<file path="src/rtl/ram_queue_if.sv">
// Handshake/status bundle for ram_queue_ctrl; ovf/udf exist only when
// QUEUE_ERR_FLAGS_EN is defined.
interface ram_queue_if #(
  parameter int WIDTH = 6,
  parameter int AW    = 4
);
  logic             push;
  logic [WIDTH-1:0] wr_data;
  logic             pop;
  logic [WIDTH-1:0] rd_data;
  logic             rd_valid;
  logic             full;
  logic             empty;
  logic [AW:0]      count;
`ifdef QUEUE_ERR_FLAGS_EN
  logic             ovf;
  logic             udf;
`endif

  modport master (
    output push, wr_data, pop,
    input  rd_data, rd_valid, full, empty, count
`ifdef QUEUE_ERR_FLAGS_EN
    , input ovf, udf
`endif
  );

  modport slave (
    input  push, wr_data, pop,
    output rd_data, rd_valid, full, empty, count
`ifdef QUEUE_ERR_FLAGS_EN
    , output ovf, udf
`endif
  );
endinterface

</file>
<file path="src/rtl/ram_queue_ctrl.sv">
// Register-array FIFO for encoder key codes; zero ("no key") writes are dropped.
// Optional sticky ovf/udf error flags are built when QUEUE_ERR_FLAGS_EN is defined.
module ram_queue_ctrl #(
  parameter int WIDTH = 6,
  parameter int DEPTH = 16,
  parameter int AW    = 4
) (
  input  logic         clk,
  input  logic         rst_n,
  ram_queue_if.slave   q
);
  localparam logic [AW:0] FULL_CNT = (AW+1)'(DEPTH);

  logic [WIDTH-1:0] mem [DEPTH];
  logic [AW-1:0]    wr_ptr;
  logic [AW-1:0]    rd_ptr;
  logic [AW:0]      count_q;
  logic [WIDTH-1:0] rd_data_q;
  logic             rd_valid_q;
  logic             full;
  logic             empty;
  logic             push_acc;
  logic             pop_acc;

  assign full  = (count_q == FULL_CNT);
  assign empty = (count_q == '0);

  // No bypass: a pop on empty is rejected even alongside a push, and a push
  // at full only lands when the same-cycle pop frees a slot.
  assign pop_acc  = q.pop && !empty;
  assign push_acc = q.push && (q.wr_data != '0) && (!full || pop_acc);

  // NOTE: the storage array is deliberately left out of reset; entries are
  // only meaningful once pointers say so, and a reset-free array maps to RAM.
  always_ff @(posedge clk) begin
    if (push_acc) mem[wr_ptr] <= q.wr_data;
  end

  // NOTE: state registers use non-blocking assignments so every flop samples
  // pre-edge values regardless of statement order.
  always_ff @(posedge clk or negedge rst_n) begin
    if (!rst_n) begin
      wr_ptr     <= '0;
      rd_ptr     <= '0;
      count_q    <= '0;
      rd_data_q  <= '0;
      rd_valid_q <= 1'b0;
    end else begin
      rd_valid_q <= pop_acc;
      if (push_acc) wr_ptr <= wr_ptr + 1'b1;
      if (pop_acc) begin
        rd_ptr    <= rd_ptr + 1'b1;
        rd_data_q <= mem[rd_ptr];
      end
      case ({push_acc, pop_acc})
        2'b10:   count_q <= count_q + 1'b1;
        2'b01:   count_q <= count_q - 1'b1;
        default: count_q <= count_q;
      endcase
    end
  end

`ifdef QUEUE_ERR_FLAGS_EN
  logic ovf_q;
  logic udf_q;

  always_ff @(posedge clk or negedge rst_n) begin
    if (!rst_n) begin
      ovf_q <= 1'b0;
      udf_q <= 1'b0;
    end else begin
      if (q.push && (q.wr_data != '0) && full && !pop_acc) ovf_q <= 1'b1;
      if (q.pop && empty)                                  udf_q <= 1'b1;
    end
  end

  assign q.ovf = ovf_q;
  assign q.udf = udf_q;
`endif

  assign q.rd_data  = rd_data_q;
  assign q.rd_valid = rd_valid_q;
  assign q.full     = full;
  assign q.empty    = empty;
  assign q.count    = count_q;
endmodule

</file>
<file path="src/flat_wrapper.sv">
// flat-port wrapper written by rule: the top's interface ports become plain ports
module ram_queue_ctrl_flat 
#(
  parameter int WIDTH = 6,
  parameter int DEPTH = 16,
  parameter int AW    = 4
)
  (clk, rst_n, q_push, q_wr_data, q_pop, q_rd_data, q_rd_valid, q_full, q_empty, q_count);
  ram_queue_if #(.WIDTH(WIDTH), .AW(AW)) q_i ();
  input  logic clk;
  input  logic rst_n;
  input wire logic [$bits(q_i.push)-1:0] q_push;
  input wire logic [$bits(q_i.wr_data)-1:0] q_wr_data;
  input wire logic [$bits(q_i.pop)-1:0] q_pop;
  output wire logic [$bits(q_i.rd_data)-1:0] q_rd_data;
  output wire logic [$bits(q_i.rd_valid)-1:0] q_rd_valid;
  output wire logic [$bits(q_i.full)-1:0] q_full;
  output wire logic [$bits(q_i.empty)-1:0] q_empty;
  output wire logic [$bits(q_i.count)-1:0] q_count;
  assign q_i.push = q_push;
  assign q_i.wr_data = q_wr_data;
  assign q_i.pop = q_pop;
  assign q_rd_data = q_i.rd_data;
  assign q_rd_valid = q_i.rd_valid;
  assign q_full = q_i.full;
  assign q_empty = q_i.empty;
  assign q_count = q_i.count;
  ram_queue_ctrl #(.WIDTH(WIDTH), .DEPTH(DEPTH), .AW(AW)) u_core (.clk(clk), .rst_n(rst_n), .q(q_i));
endmodule
</file>
<file path="config.mk">
export PLATFORM = asap7
export DESIGN_NAME = ram_queue_ctrl_flat
export DESIGN_NICKNAME = d
export VERILOG_FILES = /design/src/rtl/ram_queue_if.sv /design/src/rtl/ram_queue_ctrl.sv /design/src/flat_wrapper.sv
export SDC_FILE = /design/constraint.sdc
export NUM_CORES = 1
export LEC_CHECK = 0
export ABC_AREA = 1
export BUFFER_PORTS_ARGS = -buffer_cell BUFx2_ASAP7_75t_R
export CAP_MARGIN = 10
export CORE_UTILIZATION = 38
export CORNER = BC
export DETAILED_ROUTE_END_ITERATION = 7
export HOLD_SLACK_MARGIN = 5.0
export SYNTH_ARGS = -nofsm -noshare
export SYNTH_HDL_FRONTEND = slang
export SYNTH_SLANG_ARGS = --single-unit
export TNS_END_PERCENT = 1
</file>
<file path="constraint.sdc">
# times in ps, capacitances in fF
create_clock -name clk -period 400 [get_ports clk]
set_input_delay 40 -clock clk [delete_from_list [all_inputs] [get_ports clk]]
set_output_delay 40 -clock clk [all_outputs]
set_load 0.5 [all_outputs]
</file>
Word level (Yosys, flattened, before mapping)
Memory sizes are Yosys's and may differ from the RTL's. A register that Yosys moved wholly into a read port is not among the register bits.
Cells that the tools add are included.
Widths: inputs -> output; s select.
{"block": "classes", "muxes": 3, "reduce_logical": 10, "add_sub_neg": 4, "eq_ne": 3}
{"op": "$pmux 5 s2", "n": 1}
{"op": "$add 4x1->4 const B", "n": 2}
{"op": "$reduce_bool 6->1", "n": 1}
{"op": "$add 5x1->5 const B", "n": 1}
{"op": "$eq 5x5->1 const B", "n": 1}
{"op": "$logic_not 5->1", "n": 1}
{"op": "$sub 5x1->5 const B", "n": 1}
{"op": "$logic_and 1x1->1", "n": 3}
{"op": "$logic_not 1->1", "n": 3}
{"op": "$eq 2x1->1 const B", "n": 1}
{"op": "$eq 2x2->1 const B", "n": 1}
{"op": "$mux 1", "n": 2}
{"op": "$reduce_bool 2->1", "n": 1}
{"op": "$logic_or 1x1->1", "n": 1}
{"block": "word_totals", "register_bits": 14, "inputBits": 10, "memories": 1, "elab_cells": 25, "output_inout_bits": 14, "ram_bits": 96}
{"name": "u_core.mem", "depth": 16, "width": 6, "rd": 1, "rd_ports_with_merged_regs": 1, "wr": 1, "line_no": "ram_queue_ctrl.sv:14", "source": "logic [WIDTH-1:0] mem [DEPTH];"}

Longest topological paths before layout
Gate-level depths: netlist of run 1.
{"block": "logic_depth", "word_depth": 7, "depth_mapped": 12, "ltp_nobuf": 12}

Least setup slack after synthesis of run 1
No wires, ideal clock.
{"block": "synth_path", "kind": "flip-flop to flip-flop", "from": "register u_core.count_q[3], in the netlist u_core.q.count[3]", "to": "register u_core.count_q[3], in the netlist u_core.q.count[3]", "path_slack_ps": 111.4, "required_time_ps": 393.8, "n_path_buf": 0, "arrival_ps": 282.4, "stages_incl_launch_ff": 13, "setup_time_ps": 6.2, "period_less_slack_ps": 288.6, "path_cell_list": "DFFASRHQNx1 -> NAND2x1 -> NOR2x1 -> AOI21x1 -> NAND2x1 -> INVx1 -> FAx1 -> INVx1 -> FAx1 -> XOR2x2 -> NOR2x1 -> AOI21x1 -> OAI21x1"}
{"block": "synth_via", "elab_chain_len": 7, "word_cells_on_any_way": 13, "cone_classes": "2 x add/sub; 3 x eq/ne; 1 x mux; 7 x reduce/logical"}
{"element": "start: declaration", "line_no": "ram_queue_ctrl.sv:17", "source": "logic [AW:0] count_q;"}
{"element": "start signal: assignment", "line_no": "ram_queue_ctrl.sv:56", "source": "2'b10: count_q <= count_q + 1'b1;"}
{"element": "start signal: assignment", "line_no": "ram_queue_ctrl.sv:57", "source": "2'b01: count_q <= count_q - 1'b1;"}
{"element": "start signal: assignment", "line_no": "ram_queue_ctrl.sv:58", "source": "default: count_q <= count_q;"}
{"element": "$logic_not 5->1", "line_no": "ram_queue_ctrl.sv:26", "source": "assign empty = (count_q == '0);"}
{"element": "$logic_not 1->1", "line_no": "ram_queue_ctrl.sv:30", "source": "assign pop_acc = q.pop && !empty;"}
{"element": "$logic_and 1x1->1", "line_no": "ram_queue_ctrl.sv:30"}
{"element": "$logic_or 1x1->1", "line_no": "ram_queue_ctrl.sv:31", "source": "assign push_acc = q.push && (q.wr_data != '0) && (!full || pop_acc);"}
{"element": "$logic_and 1x1->1", "line_no": "ram_queue_ctrl.sv:31"}
{"element": "$eq 2x1->1 or $eq 2x2->1 (tied branches)", "line_no": "ram_queue_ctrl.sv:55", "source": "case ({push_acc, pop_acc})"}
{"element": "$pmux 5 s2 or $reduce_bool 2->1 (tied branches)"}
Parallel ways exist; a longest one is shown, timed or not.
A chain may end at the register's enable or synchronous reset.

Worst setup path after layout of run 1
Ends and elaborated chain as after synthesis.

==> run_results.csv, run 1 <==
group,metric,value,unit
grt,global_route.usage.total,7.68,%
drt,wirelength_m2,877,µm
timing,fin_setup_tns,0,ps
timing,worst_pin_slew,147,ps
clocking,cts_num_sinks,116,
critical_path,cp_slowest_cell,"DFFASRHQNx1_ASAP7_75t_R",
layout,mostFrequentLayoutCells,"211 x NOR2x1_ASAP7_75t_R, 131 x AOI21x1_ASAP7_75t_R, 124 x INVx1_ASAP7_75t_R",
drt,initialDrtViolationCount,79,
floorplan,start_util,38.6,%
drt,routed_via_density,6.43,
floorplan,floorplan.die.height,18.1,µm
place,final_hpwl_from_detailed_placement,1.33,mm
critical_path,cp_data_required_time,458,ps
timing,post-route-min-period,289,ps
critical_path,worst_case_register_to_register_setup_slack,111,ps
timing,final.period_utilization,72.2,%
critical_path,timing.critical_path.max_delay_family,"simple AND/OR/NAND/NOR gates",
floorplan,core.rowCount,59,
critical_path,crit_path_max_fanout,7,
power_and_ir_drop,irDropWorstVdd,10600,µV
grt,grt_pass1_vias,5898,
clocking,post-cts-setup-buffers,0,
clocking,numCtsBuffers,17,
clocking,tritoncts,"built",
layout,design.final.nets,856,
logic_synthesis,netlist_area,98.8,µm²
critical_path,timing.critical_path.buf_inv,2,
timing,fmax,3460,MHz
clocking,cts_root_buf,"BUFx4_ASAP7_75t_R",
place,place.port_buffers,23,
layout,post_layout_nonfiller_instances,974,
logic_synthesis,ys_seq_elements,116,
critical_path,reg2reg_depth,12,
grt,globalRoutem2Util,18.7,%
power_and_ir_drop,leakage,55.2,nW
critical_path,worst-endpoint-arrival,346,ps
floorplan,die_w,18.1,µm
timing,hold_violations,0,
flow_run,timing.max_cap.violations,0,
timing,worst_relative_slew_slack,54.1,%
logic_synthesis,yosys.cell_types.count,26,
drt,m3WireLength,973,µm
clocking,clkSlewWorstSetupHoldPaths,11,ps
drt,detailroute.via_count,6258,
clocking,clockBufferDepth,2,
critical_path,crit_type,"flip-flop to flip-flop",
place,dp_slack,85.5,ps
hold_path,min_path_type,"input pin to async pin",
drt,drt.antenna.violating_nets,0,
timing,fin_worst_skew,3.44,ps
critical_path,r2r_start,"u_core.q.count[3]",
run_status,run_status,"finished clean",
critical_path,critical_path.startpoint_type,"flip-flop",
critical_path,critical_path.endpoint_type,"flip-flop",
grt,use_m3,15.6,%
logic_synthesis,synthesis.instances,813,
critical_path,worst_r2r_endpoint,"u_core.q.count[3]",
layout,num_antenna_cells,0,
place,cell_count_post_placement,941,
drt,detail_route.first_pass.iterations,2,
timing,setup_ws,111,ps
clocking,cts_hold_buf,2,
grt,groute.layer.m4.usage,1.49,%
timing,report.final.slew_viol_count,0,
power_and_ir_drop,pwr_density_cell,28300,nW/µm²
logic_synthesis,synth_seq_area_share,36.0,%
floorplan,die-area,329,µm²
timing,setup_violations,0,
logic_synthesis,synthesis.yosys.warnings,1,
layout,share_of_final_layout_standard_cells_stronger_than_drive_strength_1,13.0,%
floorplan,design.core.area,256,µm²
critical_path,worstPathCellList,"NAND2x1, NOR2x1, AOI21x1, NAND2x1, INVx1, FAx1, INVx1, FAx1, XOR2x2, NOR2x1, AOI21x1, OAI21x1",
grt,wire_length_of_the_first_global_routing_pass,3.13,mm
grt,global_route.peak_usage_layer,"M2",
drt,wl_m4,94,µm
layout,area.growth.synth_to_final,9.22,%
grt,maximum_number_of_pins_on_one_net_before_global_route_repair,39,
drt,drcViolationCount,0,
timing,grt_setup_unrepaired,"no",
logic_synthesis,syn_area_per_cell,0.122,µm²
layout,mostFrequentLayoutCell,"NOR2x1_ASAP7_75t_R",
clocking,clk-insertion-delay-late,61,ps
drt,wl_per_cell,2.03,µm
grt,overflow,0,
place,place_congestion,0.558,
clocking,post_cts_resize_count,0,
floorplan,ioPinCount,24,
clocking,htree_num_levels,4,
critical_path,worst_path_max_stage_delay,53,ps
drt,routed_wl,1.98,mm
==> cells by family after synthesis <==
family	count (synthesis)	share of synthesized area (%)
other	1	0.0443
AND/OR/NAND/NOR	294	27.8
XOR/XNOR	7	1.14
adder cells (fa/ha/maj)	2	0.413
buffers and inverters	173	10.1
AO/OA/AOI/OAI	220	24.5
flip-flops	116	36.0
==> per-layer routing <==
layer / part of all wire, % / vias up
M7: 0 / -
M5: 1.6 / 0
M3: 49 / 193
M2: 44 / 3476
M6: 0 / 0
M1: - / 2558
M4: 4.8 / 31
==> worst max path at each step <==
stage	end	slack [ps]	depth (start not counted)	start
after floorplan	u_core.q.count[3]	111	12	u_core.q.count[3]
after global routing	u_core.q.count[3]	98	12	u_core.q.count[3]
after detailed placement	u_core.q.count[3]	85	12	q_wr_data[4]
after CTS	u_core.q.count[3]	109	12	u_core.q.count[3]
final	u_core.q.count[3]	111	12	u_core.q.count[3]
after global placement	u_core.q.count[3]	88	12	q_wr_data[4]
==> synthesized netlist by cell type <==
master	number	area, µm²
DFFASRHQNx1_ASAP7_75t_R	20	7.58
AND2x2_ASAP7_75t_R	5	0.437
OR2x2_ASAP7_75t_R	1	0.0875
BUFx6f_ASAP7_75t_R	9	1.31
NOR2x1_ASAP7_75t_R	211	18.5
NOR2x2_ASAP7_75t_R	5	0.729
INVx2_ASAP7_75t_R	1	0.0583
FAx1_ASAP7_75t_R	2	0.408
NAND3x1_ASAP7_75t_R	10	1.60
NAND2x2_ASAP7_75t_R	13	1.90
AND3x1_ASAP7_75t_R	3	0.262
BUFx2_ASAP7_75t_R	25	1.82
BUFx3_ASAP7_75t_R	10	0.875
OAI21x1_ASAP7_75t_R	12	1.40
AO31x2_ASAP7_75t_R	1	0.233
BUFx4f_ASAP7_75t_R	3	0.350
DFFHQNx1_ASAP7_75t_R	96	28.0
XOR2x2_ASAP7_75t_R	7	1.12
NAND2x1_ASAP7_75t_R	46	4.02
AOI221x1_ASAP7_75t_R	5	1.02
AOI21x1_ASAP7_75t_R	131	15.3
OA21x2_ASAP7_75t_R	6	0.612
AO21x1_ASAP7_75t_R	65	5.69
INVx1_ASAP7_75t_R	124	5.42
BUFx5_ASAP7_75t_R	1	0.117
TIEHIx1_ASAP7_75t_R	1	0.0437
==> metrics by stage <==
step                util (%)  hold slack (ps)  cell area (µm²)  total power [W]
global placement        39.7             44.7              102          0.00246
CTS                     42.1             8.18              108          0.00306
finish                  42.1             9.39              108          0.00305
detailed placement      39.7             44.3              102          0.00246
global route            42.1             8.44              108          0.00316
floorplan                  -             23.1             99.7          0.00233
==> registers in the layout (all words and copies together) (netlist names) <==
signal,flops
u_core.mem,96
u_core.rd_ptr,4
u_core.wr_ptr,4
u_core.q.count,5
u_core.q.rd_valid,1
u_core.q.rd_data,6
==> power breakdown <==
group	internal (W)	leakage [nW]	switching, W
clock	0.000413	5.76	0.000192
combinational	0.000532	32.8	0.000902
sequential	0.000861	16.7	0.000150
total	0.00181	55.2	0.00124
==> final cells by class <==
| type | instances | area, µm² |
|---|---|---|
| inverters | 125 | 5.48 |
| multi-input cells | 523 | 53.3 |
| flip-flops and latches | 116 | 35.6 |
| fillers | 1323 | 148 |
| clock buffers | 28 | 5.88 |
| repair buffers | 41 | 3.22 |
| well taps | 118 | 3.44 |
| clock inverters | 3 | 0.219 |
| tie cells | 20 | 0.875 |
==> worst register-to-register path, stage delays in order (launching register included) <==
cell and delay, ps:
DFFASRHQNx1_ASAP7_75t_R 53, NAND2x1_ASAP7_75t_R 16, NOR2x1_ASAP7_75t_R 21, AOI21x1_ASAP7_75t_R 13, NAND2x1_ASAP7_75t_R 30, INVx1_ASAP7_75t_R 25, FAx1_ASAP7_75t_R 21, INVx1_ASAP7_75t_R 18
FAx1_ASAP7_75t_R 22, XOR2x2_ASAP7_75t_R 33, NOR2x1_ASAP7_75t_R 11, AOI21x1_ASAP7_75t_R 13, OAI21x1_ASAP7_75t_R 9
No activity file was read; power rests on OpenSTA's default activity.
==> run 2, diff against run 1 <==
--- a/config.mk
+++ b/config.mk
@@ -5,7 +5,7 @@
 export SDC_FILE = /design/constraint.sdc
 export NUM_CORES = 1
 export LEC_CHECK = 0
-export ABC_AREA = 1
+export ABC_AREA = 0
 export BUFFER_PORTS_ARGS = -buffer_cell BUFx2_ASAP7_75t_R
 export CAP_MARGIN = 10
 export CORE_UTILIZATION = 38
==> constraint.sdc (replaced) <==
# times in ps, capacitances in fF
create_clock -name clk -period 251 [get_ports clk]
set_input_delay 25.1 -clock clk [delete_from_list [all_inputs] [get_ports clk]]
set_output_delay 25.1 -clock clk [all_outputs]
set_load 0.5 [all_outputs]
==> run_results.csv, run 2 <==
group,metric,value,unit
timing,fmax,4140,MHz
critical_path,timing.critical_path.buf_inv,3,
run_status,run_status,"finished clean",
layout,largest_reg_by_ff_count,"u_core.mem",
timing,report.final.slew_viol_count,0,
layout,share_of_final_layout_standard_cells_stronger_than_drive_strength_1,39.9,%
grt,maximum_number_of_pins_on_one_net_before_global_route_repair,48,
logic_synthesis,synthesis.instances,615,
critical_path,timing.critical_path.max_delay_family,"simple AND/OR/NAND/NOR gates",
timing,post-route-min-period,241,ps
drt,detail_route.first_pass.iterations,4,
floorplan,ioPinCount,24,
floorplan,die_w,16.7,µm
layout,area.growth.synth_to_final,15.7,%
clocking,htree_num_levels,4,
floorplan,core.rowCount,54,
logic_synthesis,netlist_area,81.9,µm²
logic_synthesis,synthesis.yosys.warnings,1,
timing,final.period_utilization,96.1,%
layout,mostFrequentLayoutCell,"NAND2x1_ASAP7_75t_R",
critical_path,worstPathCellList,"AND5x2, OR2x6, INVx5, NAND2x2, INVx3, FAx1, INVx1, FAx1, OR4x1, OA21x2, XNOR2x1",
hold_path,min_path_type,"input pin to flip-flop",
clocking,cts_num_sinks,116,
clocking,numCtsBuffers,17,
layout,area_occupied_by_multi_input_gates,39.9,µm²
clocking,cts_root_buf,"BUFx4_ASAP7_75t_R",
logic_synthesis,postSynth.asyncResetShare,17.2,%
critical_path,worst-endpoint-arrival,290,ps
drt,wl_per_cell,2.04,µm
place,final_hpwl_from_detailed_placement,1.10,mm
drt,m3WireLength,755,µm
timing,fin_worst_skew,3.69,ps
timing,worst_relative_slew_slack,68.6,%
clocking,tritoncts,"built",
critical_path,critical_path.endpoint_type,"flip-flop",
drt,detailroute.via_count,5426,
logic_synthesis,synth.area.top_cells,"DFFHQNx1_ASAP7_75t_R 34%, NAND2x1_ASAP7_75t_R 17%, OA21x2_ASAP7_75t_R 12%",
drt,drcViolationCount,0,
logic_synthesis,synthDominantCellAreaShare,34.2,%
logic_synthesis,yosys.cell_types.count,35,
layout,layout.area.seq,35.6,µm²
power_and_ir_drop,pwr_density_cell,47100,nW/µm²
timing,fin_setup_tns,0,ps
critical_path,crit_path_max_fanout,2,
grt,overflow,0,
critical_path,critical_path.startpoint_type,"flip-flop",
logic_synthesis,ys_seq_elements,116,
clocking,clk-insertion-delay-late,62,ps
power_and_ir_drop,leakage,58.4,nW
timing,hold-worst-slack,10.0,ps
logic_synthesis,synth.largest_area_cell,"DFFHQNx1_ASAP7_75t_R",
drt,wl_m4,107,µm
critical_path,cp_data_required_time,299,ps
logic_synthesis,synth.cells.most_frequent,"155 x NAND2x1_ASAP7_75t_R, 97 x OA21x2_ASAP7_75t_R, 96 x DFFHQNx1_ASAP7_75t_R",
layout,largest_reg_flops,96,
timing,hold_violations,0,
layout,fillers,1072,
logic_synthesis,synth_seq_area_share,43.5,%
power_and_ir_drop,finalPower,0.00446,W
logic_synthesis,ys_dominant_reg_cell,"DFFHQNx1_ASAP7_75t_R",
critical_path,cp_common_cell,"FAx1_ASAP7_75t_R",
drt,initialDrtViolationCount,135,
drt,wirelength_m2,732,µm
floorplan,floorplan.die.height,16.7,µm
clocking,clkSlewWorstSetupHoldPaths,11,ps
layout,post_layout_nonfiller_instances,794,
flow_run,timing.max_cap.violations,0,
layout,design.final.nets,685,
critical_path,reg2reg_depth,11,
place,place.port_buffers,23,
critical_path,cp_slowest_cell,"DFFASRHQNx1_ASAP7_75t_R",
grt,global_route.usage.total,7.36,%
drt,routed_via_density,6.83,
drt,drt.antenna.violating_nets,0,
critical_path,worst-path-stages,11,
timing,setup_violations,0,
logic_synthesis,syn_area_per_cell,0.133,µm²
logic_synthesis,leading_cell_type_by_number_of_instances_after_synthesis,"NAND2x1_ASAP7_75t_R",
floorplan,design.core.area,213,µm²
layout,num_antenna_cells,0,
timing,worst_pin_slew,100,ps
drt,routed_wl,1.62,mm
clocking,clockBufferDepth,2,
hold_path,whs_path_depth,3,
power_and_ir_drop,irDropWorstVdd,10200,µV
place,cell_count_post_placement,750,
grt,wire_length_of_the_first_global_routing_pass,2.57,mm
floorplan,start_util,38.4,%
floorplan,die-area,278,µm²
timing,grt_setup_unrepaired,"no",
layout,mostFrequentLayoutCells,"155 x NAND2x1_ASAP7_75t_R, 97 x OA21x2_ASAP7_75t_R, 96 x DFFHQNx1_ASAP7_75t_R",
critical_path,worst_path_max_stage_delay,44,ps
grt,grt_pass1_vias,4876,
critical_path,crit_type,"flip-flop to flip-flop",
place,place_congestion,0.525,
## run 2: cell types whose count changed in the layout (fill, tap and decap cells not counted), moves of 63 or more
cell and delta:
AO21x1_ASAP7_75t_R -63, OA21x2_ASAP7_75t_R +91, NAND2x1_ASAP7_75t_R +109, INVx1_ASAP7_75t_R -67, NOR2x1_ASAP7_75t_R -207, AOI21x1_ASAP7_75t_R -129
## run 2: stage by stage
step / utilization, % / worst slack (ps) / area (µm²)
2_1_floorplan: - / -24.4 / 82.7
3_3_place_gp: 40.4 / 13.9 / 86.3
3_5_place_dp: 40.4 / 9.95 / 86.3
4_1_cts: 44.2 / 8.68 / 94.4
5_1_grt: 44.4 / 1.01 / 94.7
6_report: 44.4 / 9.74 / 94.7
## run 2: area by class of cell
type / instances / area share (%)
multi-input combinational: 395 / 42.1
tie: 20 / 0.923
sequential: 116 / 37.6
clock buffer: 29 / 7.60
clock inverter: 3 / 0.262
inverter: 61 / 2.94
timing repair buffer: 62 / 5.26
tap: 108 / 3.32
## run 2: where the power goes
group          internal (W)  switching (W)
clock              0.000830       0.000322
combinational      0.000980       0.000747
sequential          0.00130       0.000279
total               0.00311        0.00135
## run 2: timing repair
| item | CTS | global route |
|---|---|---|
| endpoints found under the setup margin | 0 | 1 |
| hold buffers | 9 | 2 |
| hold endpoints to repair | 39 | 3 |
| setup buffers | 0 | 1 |
| gates resized for setup | 0 | 2 |
## run 2: final timing paths
check,startpoint,endpoint,slack [ps]
max,u_core.q.count[2],u_core.q.count[3],10
min in group asynchronous,rst_n,u_core.q.count[4],16
min,q_wr_data[5],u_core.mem[14][5],10
max in group asynchronous,rst_n,u_core.q.rd_data[2],211
min reg2reg,u_core.mem[6][0],u_core.mem[6][0],45
max reg2reg,u_core.q.count[2],u_core.q.count[3],10
## run 2: cell families after synthesis
logic type	synth area share [%]
other	0.0534
AOI/OAI and AO/OA	20.5
xor gates and xnor gates	1.82
adders and majority gates	0.499
buffers and inverters	7.84
DFF	43.5
and+or+nand+nor	25.9
## run 2: worst min-delay path, stage by stage
cell and delay, ps:
BUFx2_ASAP7_75t_R 14, BUFx3_ASAP7_75t_R 22, OA21x2_ASAP7_75t_R 20
## run 2: per-layer routing
metal,part of all wire [%],GRT usage (%)
M2,45,18.4
M3,47,13.7
M4,6.6,2.17
M5,1.7,1.89
M6,0,0
M7,0,0
